## config.mk

```make
export PLATFORM = asap7
export DESIGN_NAME = set_bit_serializer
export DESIGN_NICKNAME = d
export VERILOG_FILES = /design/src/rtl/set_bit_serializer.sv
export SDC_FILE = /design/constraint.sdc
export NUM_CORES = 1
export LEC_CHECK = 0
export BUFFER_PORTS_ARGS = -buffer_cell BUFx4_ASAP7_75t_R
export CORE_MARGIN = 1
export CORE_UTILIZATION = 30
export CORNER = BC
export DETAILED_ROUTE_END_ITERATION = 10
export PLACE_DENSITY_LB_ADDON = 0.12
export SKIP_CTS_REPAIR_TIMING = 1
export SLEW_MARGIN = 20
export SYNTH_ARGS = -nofsm -noshare
export SYNTH_HDL_FRONTEND = slang
export SYNTH_SLANG_ARGS = --single-unit
```

## constraint.sdc

```tcl
# times in ps, capacitances in fF
create_clock -name clk -period 235 [get_ports clk]
set_clock_uncertainty 20 [all_clocks]
set_input_delay 11.75 -clock clk [delete_from_list [all_inputs] [get_ports clk]]
set_output_delay 11.75 -clock clk [all_outputs]
set_load 1 [all_outputs]
```

## src/rtl/set_bit_serializer.sv

```systemverilog
// set_bit_serializer: accepts a word and emits the index of each set bit,
// lowest first, one beat per handshake. An all-zero word yields a single
// empty beat. Optional macro SET_BIT_SER_COUNT_EN adds out_count, the
// 1-based ordinal of the current beat within its word.
module set_bit_serializer #(
   parameter  int unsigned DATA_WIDTH = 8,
   localparam int unsigned IDX_W      = $clog2(DATA_WIDTH)
) (
   input  logic                  clk,
   input  logic                  rst,
   input  logic                  in_valid,
   output logic                  in_ready,
   input  logic [DATA_WIDTH-1:0] in_data,
   output logic                  out_valid,
   input  logic                  out_ready,
   output logic [IDX_W-1:0]      out_index,
   output logic                  out_last,
   output logic                  out_empty
`ifdef SET_BIT_SER_COUNT_EN
   ,
   output logic [IDX_W:0]        out_count
`endif
);

   typedef enum logic {IDLE, EMIT} state_t;

   state_t                state, state_nxt;
   logic [DATA_WIDTH-1:0] residual, residual_nxt;
   logic [DATA_WIDTH-1:0] residual_dropped;
   logic [IDX_W-1:0]      tz;
   logic                  multi;
   logic                  load;

   // Residual with its lowest set bit cleared; non-zero means more beats follow
   assign residual_dropped = residual & (residual - DATA_WIDTH'(1));
   assign multi            = |residual_dropped;

   // Trailing-zero count of the residual word (scan from MSB so lowest wins)
   always_comb begin
      tz = '0;
      for (int i = int'(DATA_WIDTH) - 1; i >= 0; i--) begin
         if (residual[i]) tz = IDX_W'(i);
      end
   end

   // State and residual registers
   always_ff @(posedge clk) begin
      if (rst) begin
         state    <= IDLE;
         residual <= '0;
      end else begin
         state    <= state_nxt;
         residual <= residual_nxt;
      end
   end

   // Next-state, residual update and handshake outputs
   always_comb begin
      state_nxt    = state;
      residual_nxt = residual;
      in_ready     = 1'b0;
      out_valid    = 1'b0;
      out_index    = '0;
      out_last     = 1'b0;
      out_empty    = 1'b0;
      load         = 1'b0;
      case (state)
         IDLE: begin
            in_ready = 1'b1;
            if (in_valid) begin
               residual_nxt = in_data;
               state_nxt    = EMIT;
               load         = 1'b1;
            end
         end
         EMIT: begin
            out_valid = 1'b1;
            out_index = tz;
            out_empty = (residual == '0);
            out_last  = !multi;
            if (out_ready) begin
               if (multi) begin
                  residual_nxt = residual_dropped;
               end else begin
                  // Last beat retiring: accept the next word with no bubble
                  in_ready = 1'b1;
                  if (in_valid) begin
                     residual_nxt = in_data;
                     load         = 1'b1;
                  end else begin
                     residual_nxt = '0;
                     state_nxt    = IDLE;
                  end
               end
            end
         end
         default: begin
            state_nxt    = IDLE;
            residual_nxt = '0;
         end
      endcase
   end

`ifdef SET_BIT_SER_COUNT_EN
   logic [IDX_W:0] count, count_nxt;

   // Beat ordinal: 1 on load of a non-zero word, 0 for an empty word
   always_comb begin
      count_nxt = count;
      if (load)
         count_nxt = (in_data != '0) ? (IDX_W+1)'(1) : '0;
      else if (out_valid && out_ready && multi)
         count_nxt = count + (IDX_W+1)'(1);
      else if (out_valid && out_ready)
         count_nxt = '0;
   end

   // Beat ordinal register
   always_ff @(posedge clk) begin
      if (rst) count <= '0;
      else     count <= count_nxt;
   end

   assign out_count = count;
`else
   logic unused_load;
   assign unused_load = load;
`endif

endmodule
```

# == Word level (Yosys, flattened, before mapping) ==
# Cells that the tools add are included.
# word_totals
reg_bits,9
word_cells,35
# op_classes
n_addsub,1
eq_ne,2
muxes,24
bitwise,2
reduce_logical,4
# ops
operator,n
$mux 8,4
$mux 3,9
$pmux 8 s2,1
$and 8x8->8,1
$logic_not 8->1,1
$mux 1,8
$reduce_or 8->1,1
$sub 8x1->8 const B,1
$ne 2x2->1 const B,2
$pmux 1 s2,2
$reduce_and 2->1,1
$logic_not 1->1,1
$not 1->1,1

# == Longest topological paths before layout ==
# Gate-level depths: netlist of the first run.
# depth
ltp_word,9
depth_mapped,7
mapped_depth_nobuf,5

# == Worst setup path before layout of the first run ==
# Ideal clock, no wire load.
# synth_path
path_type,register to register
startpoint,register residual[2]
endpoint,register residual[0]
setup_ps,15.0
arrival_time_ps,177.7
required_time_ps,200.0
slack_ps,22.2
stages_incl_launch_ff,6
n_path_buf,0
period_less_slack_ps,212.8
cell_sequence,DFFHQNx1 AND4x2 AO21x1 AND3x2 AND5x1 AO21x2
# synth_via
elab_chain_len,6
# synth_lines
element,line,source
start: declaration,28,"logic [DATA_WIDTH-1:0] residual, residual_nxt;"
start signal: assignment,53,residual <= residual_nxt;
$sub 8x1->8,35,assign residual_dropped = residual & (residual - DATA_WIDTH'(1));
$and 8x8->8 *,35,
$reduce_or 8->1 *,36,assign multi = |residual_dropped;
$mux 8 *,82,if (multi) begin
$mux 8 *,81,if (out_ready) begin
$pmux 8 s2 *,67,case (state)
# Mark *: on every way between the ends. The rest lies on a longest branch, timed or not. The select of a mux whose other input is x is not followed.
# A chain may end at the register's enable or synchronous reset.

# == Final worst setup path of the first run ==
# layout_path
startpoint,register residual[0]
endpoint,output in_ready
# layout_via
elab_chain_len,6
# layout_lines
element,line,source
$sub 8x1->8,35,
$and 8x8->8 *,35,
$reduce_or 8->1 *,36,
$mux 1 *,82,
$mux 1 *,81,
$pmux 1 s2 *,67,
end: declaration,12,"output logic in_ready,"
# Mark *: on every way between the ends. The rest lies on a longest branch, timed or not.

==> reports/qor.txt, run 1 <==
Die ar. - 68.0 µm²
worst skew pair latency - 29 ps
Final Max Tran Viols - 0
Mean Syn Cell Area - 0.116 µm²
n_diodes - 0
Synth area leader - DFFHQNx1
vias in the first global route - 957
Layout area overhead - 46.8%
gr usage total - 5.18%
post-synthesis sequential area ratio - 22.4%
Die Width - 8.25 µm
# IOs - 19
commonest cells in the netlist - INVx1 (11), AND3x1 (9), AO21x1 (9), DFFHQNx1 (9), AND2x2 (7)
Max Cap Viol - 0
first-pass GRT wire length - 428 µm
post-route setup slack - 5.68 ps
Via density - 5.79
Worst-Margin Slew - 60.2 ps
Synth Warn # - 1
required time of the worst setup path - 203 ps
Place WS - 18.6 ps
CORE AREA - 36.9 µm²
DR DRC count - 0
clk buf depth - 2
FF+latch count, synth - 9
Max Clk Rate - 4360 MHz
Reg2Reg Depth - 7
maximum VDD drop - 3.09 mV
Hold Path Depth - 3
1st-iter DRT viols - 25
setup slack, reg-to-reg - 19 ps
Power Total - 283 µW
# clock sinks - 9
Final Hold Fails - 0
Final GP Congestion - 0.460
most numerous cell in the Yosys netlist - INVx1
maximum fanout along the worst path - 6
vias - 1111
final net count - 161
Startpoint Class - register
Worst Hold Class - input pin to register
largest net degree at the start of global routing - 14
Crit. Startpoint - residual[0]$_SDFFE_PP0P_
Post-Syn Instances - 101
max-slew headroom at the worst pin - 81.2%
clock buffer count from CTS - 3
CTS tree - built
Buffers on Ports - 18
H-tree levels - 1
Worst Setup End Kind - output port
First-pass DRT Iterations - 4
row cnt - 22
Initial Utilization - 31.7%
fraction of layout cells with a size suffix above 1 - 56.1%
Netlist cell types - 23
syn nets - 113
worst r2r src - residual[0]$_SDFFE_PP0P_
grt total ovfl - 0
CP Cell Sequence - AND4x2 > AND3x1 > AO21x2 > AND3x4 > AO21x1 > BUFx4f
min-delay src - in_data[4]
status - complete, no violations
register clock-pin slew on the reported worst setup and hold paths - 15 ps
# setup viols final - 0
post-DP HPWL - 210 µm
worst path arrival time - 198 ps
Crit-path slowest cell - DFFHQNx1
final wirelength - 287 µm
final period utilization - 97.6%
post-synth top area share - 22.4%
clk root buf - BUFx2
Die H - 8.25 µm
per-cell routed wire length - 1.49 µm
min Tclk post-route - 229 ps
WS Path Type - register to output port
Routed Antenna Nets - 0
main flop type after synthesis - DFFHQNx1
static leakage - 11.0 nW
RSZ-0062 raised after global routing - yes
Cell Area, Synth - 11.7 µm²
Cell Pwr Density - 16500 nW/µm²
ys async rst share - 0%
fillcell total - 219
slowest stage delay, CP - 43 ps
top post-synthesis cells by area - DFFHQNx1 (22%), AND3x1 (6.7%), AO21x1 (6.7%), AO211x2 (6.0%), AOI21x1 (6.0%)
==> cells by family (layout without fill, tap and decap cells) <==
logic type | count (synthesis) | count (layout) | share of synthesized area (%)
simple gates | 35 | 35 | 27.3
flops | 9 | 9 | 22.4
fa+ha+maj | 1 | 1 | 1.12
buf+inv | 20 | 67 | 11.6
compound gates | 36 | 36 | 37.6
==> path summary, 6_finish.rpt <==
path                               to
max                          in_ready
max reg2reg  residual[0]$_SDFFE_PP0P_
min          residual[4]$_SDFFE_PP0P_
min reg2reg  residual[1]$_SDFFE_PP0P_
==> layout by cell type, fill, tap and decap left out <==
| cell type | instances |
|---|---|
| AND3x2 | 1 |
| INVx1 | 11 |
| AND3x4 | 1 |
| AO221x1 | 4 |
| BUFx4f | 2 |
| NAND2x1 | 6 |
| OA21x2 | 4 |
| AO21x2 | 2 |
| AND4x2 | 1 |
| MAJx2 | 1 |
| AND2x2 | 6 |
| OR2x2 | 1 |
| AND3x1 | 9 |
| AND4x1 | 3 |
| BUFx4 | 16 |
| OAI21x1 | 2 |
| DFFHQNx2 | 1 |
| DFFHQNx1 | 8 |
| OR3x1 | 5 |
| AO211x2 | 3 |
| AO21x1 | 9 |
| AOI21x1 | 6 |
| AOI221x1 | 1 |
| BUFx2 | 20 |
| AND2x4 | 1 |
| AND5x1 | 1 |
| OA211x2 | 5 |
| BUFx3 | 18 |
==> per-stage QoR <==
| step | utilization, % | cell area [µm²] | TNS, ps | std cells | hold slack (ps) |
|---|---|---|---|---|---|
| after floorplan | - | 11.7 | 0 | 101 | -0.358 |
| after global placement | 39.7 | 14.7 | 0 | 162 | 12.8 |
| after detailed placement | 39.7 | 14.7 | 0 | 162 | 11.7 |
| after CTS | 40.5 | 14.9 | -31.4 | 166 | -20.8 |
| after global routing | 46.6 | 17.2 | -1.26 | 192 | 0.269 |
| final | 46.6 | 17.2 | 0 | 192 | 1.07 |
==> final cells by class <==
| cell class | instances | area [µm²] | share of cell area [%] |
|---|---|---|---|
| well taps | 44 | 1.28 | 7.46 |
| clock buffers | 4 | 0.292 | 1.70 |
| multi-input cells | 72 | 7.89 | 45.9 |
| inverters | 11 | 0.481 | 2.80 |
| flip-flops and latches | 9 | 2.64 | 15.4 |
| repair buffers | 52 | 4.61 | 26.8 |
==> flip-flops by register name (all words and copies together) (netlist names) <==
| name | flops |
|---|---|
| residual | 8 |
| state | 1 |
==> power by group <==
part           internal, mW  switching [mW]
logic                0.0925          0.0695
clock network        0.0225          0.0226
registers            0.0684         0.00742
total                 0.183          0.0996
==> per-layer routing <==
layer	part of all wire [%]	routed length (µm)	vias up	track usage, %
M6	0	0	0	0
M4	7.7	22	14	1.66
M3	47	136	68	9.62
M2	40	116	571	11.4
M7	0	0	-	0
M5	3.8	11	0	2.77
M1	-	-	458	-
==> worst max-delay path, delay by kind of cell, from the launching register on <==
family | cells | cell delay [ps]
and+or+nand+nor | 3 | 79
buffers and inverters | 1 | 13
DFF | 1 | 43
AOI/OAI and AO/OA | 2 | 32
(Power assumes the default switching activity.)
==> run 2: changes to the inputs <==
Settings changed: BUFFER_PORTS_ARGS -buffer_cell BUFx4_ASAP7_75t_R to unset, DONT_BUFFER_PORTS set to 1, HOLD_SLACK_MARGIN set to 12.0.
==> run 2 against run 1 <==
Compared with the run above: routed wire length increased by 3.8%; maximum frequency decreased by 0.30%; worst hold slack improved by 12 ps; cell count decreased by 1.6%; non-clock buffer count decreased by 3; flip-flop and latch count unchanged; die area unchanged; total power decreased by 9.8%; sequential power increased by 0.7%; first-iteration DRC count decreased by 24%; critical endpoint is now out_last; largest power group unchanged.
==> reports/qor.txt, run 2 (synthesis gave the netlist of run 1 again) <==
wire length on M3 - 145 µm (+6.6%)
CORE AREA - 36.9 µm² (unchanged)
maximum fanout along the worst path - 7 (+1)
required time of the worst setup path - 203 ps (about the same)
Cell Pwr Density - 15800 nW/µm² (-3.7%)
CTS tree - built
# clock sinks - 9 (unchanged)
post-DP HPWL - 216 µm (+2.7%)
First-pass DRT Iterations - 4 (unchanged)
vias - 1099 (-1.1%)
most frequent cells in the layout - BUFx2 (45), INVx1 (11), AO21x1 (9), AND3x1 (9)
max-slew headroom at the worst pin - 81.3% (+0.099 points)
1st-iter DRT viols - 19 (-24%)
Buffers on Ports - 0 (-18)
Final Max Tran Viols - 0 (unchanged)
wl on M2 - 120 µm (+3.4%)
Die ar. - 68.0 µm² (unchanged)
Startpoint Class - register
final period utilization - 97.9% (+0.30 points)
Final GP Congestion - 0.468 (+1.8%)
Die H - 8.25 µm (unchanged)
gr usage total - 5.26% (+0.088 points)
min Tclk post-route - 230 ps (+0.699 ps)
first-pass GRT wire length - 433 µm (+1.2%)
status - complete, no violations
RSZ-0062 raised after global routing - no
Routed M4 length - 21 µm (-4.5%)
Worst-Margin Slew - 59.9 ps (-0.316 ps)
final net count - 158 (-1.9%)
register clock-pin slew on the reported worst setup and hold paths - 15 ps (about the same)
maximum VDD drop - 3.18 mV (+3.1%)
Initial Utilization - 31.7% (unchanged)
Power Total - 255 µW (-9.8%)
clock buffer count from CTS - 3 (unchanged)
DR DRC count - 0 (unchanged)
n_diodes - 0 (unchanged)
grt total ovfl - 0 (unchanged)
setup slack, reg-to-reg - 7 ps (-12 ps)
Layout area overhead - 37.6%
# IOs - 19 (unchanged)
largest net degree at the start of global routing - 12 (-2)
Via density - 5.81 (+0.49%)
fraction of layout cells with a size suffix above 1 - 55.2% (-0.91 points)
Worst Hold Class - input pin to register
Worst Setup End Kind - output port
row cnt - 22 (unchanged)
Final Hold Fails - 0 (unchanged)
vias in the first global route - 888 (-7.2%)
Biggest register - residual
# setup viols final - 0 (unchanged)
per-cell routed wire length - 1.58 µm (+5.5%)
Routed Antenna Nets - 0 (unchanged)
Max Clk Rate - 4350 MHz (-0.30%)
final core occ - 43.7% (-2.9 points)
static leakage - 9.60 nW (-13%)
clk root buf - BUFx2
Die Width - 8.25 µm (unchanged)
largest registers - residual: 8 flops, state: 1 flops
WS Path Type - register to output port
Max Cap Viol - 0 (unchanged)
clk buf depth - 2 (unchanged)
max reg flops - 8 (unchanged)
worst path arrival time - 198 ps (about the same)
worst skew pair latency - 29 ps (about the same)
most common cell after layout, fill and taps aside - BUFx2
final wirelength - 298 µm (+3.8%)
H-tree levels - 1 (unchanged)
-- run 2: changes by cell type in the layout (fill, tap and decap cells not counted) --
cell    delta
BUFx3     -10
BUFx2     +25
BUFx4f     -2
AND3x4     -1
AND2x2     +1
AND3x2     +1
BUFx4     -16
AND2x4     -1
-- run 2: layer usage --
layer	part of all wire (%)	track usage, %
M7	0	0
M6	0	0
M5	3.4	1.55
M4	7.0	1.97
M3	49	10.2
M2	40	11.9
-- run 2: critical path, stage by stage, from the launching register on --
cell      delay [ps]
DFFHQNx1          53
AND2x2            25
AO21x1            19
AO21x2            27
AND3x2            26
AND2x2            17
-- run 2: layout make-up --
cell class | instances | area (µm²)
Fill cell | 221 | 20.8
Clock buffer | 4 | 0.292
Multi-Input combinational cell | 72 | 7.73
Tap cell | 44 | 1.28
Timing Repair Buffer | 49 | 3.69
Inverter | 11 | 0.481
Sequential cell | 9 | 2.64
-- run 2: path summary, 6_finish.rpt --
path / from / to / cells past startpoint
setup / recovery: residual[5]$_SDFFE_PP0P_ / out_last / 5
hold / removal: rst / residual[0]$_SDFFE_PP0P_ / 4
setup reg to reg: residual[1]$_SDFFE_PP0P_ / state$_SDFF_PP0_ / 8
hold reg to reg: residual[0]$_SDFFE_PP0P_ / residual[0]$_SDFFE_PP0P_ / 4
-- run 2: where the power goes --
group	internal (mW)	switching (mW)
registers	0.0684	0.00785
logic	0.0697	0.0644
clock network	0.0226	0.0225
total	0.161	0.0947
-- run 2: per-stage QoR --
stage / hold slack [ps] / setup TNS [ps] / std cells / worst slack [ps] / instance area [µm²]
CTS: -43.1 / -1.18 / 147 / -1.18 / 13.0
global route: 12.9 / 0 / 189 / 0.192 / 16.1
detailed placement: -10.4 / 0 / 143 / 22.2 / 12.7
floorplan: -0.358 / 0 / 101 / 22.2 / 11.7
global placement: -9.92 / 0 / 143 / 24.8 / 12.7
finish: 12.7 / 0 / 189 / 4.98 / 16.1
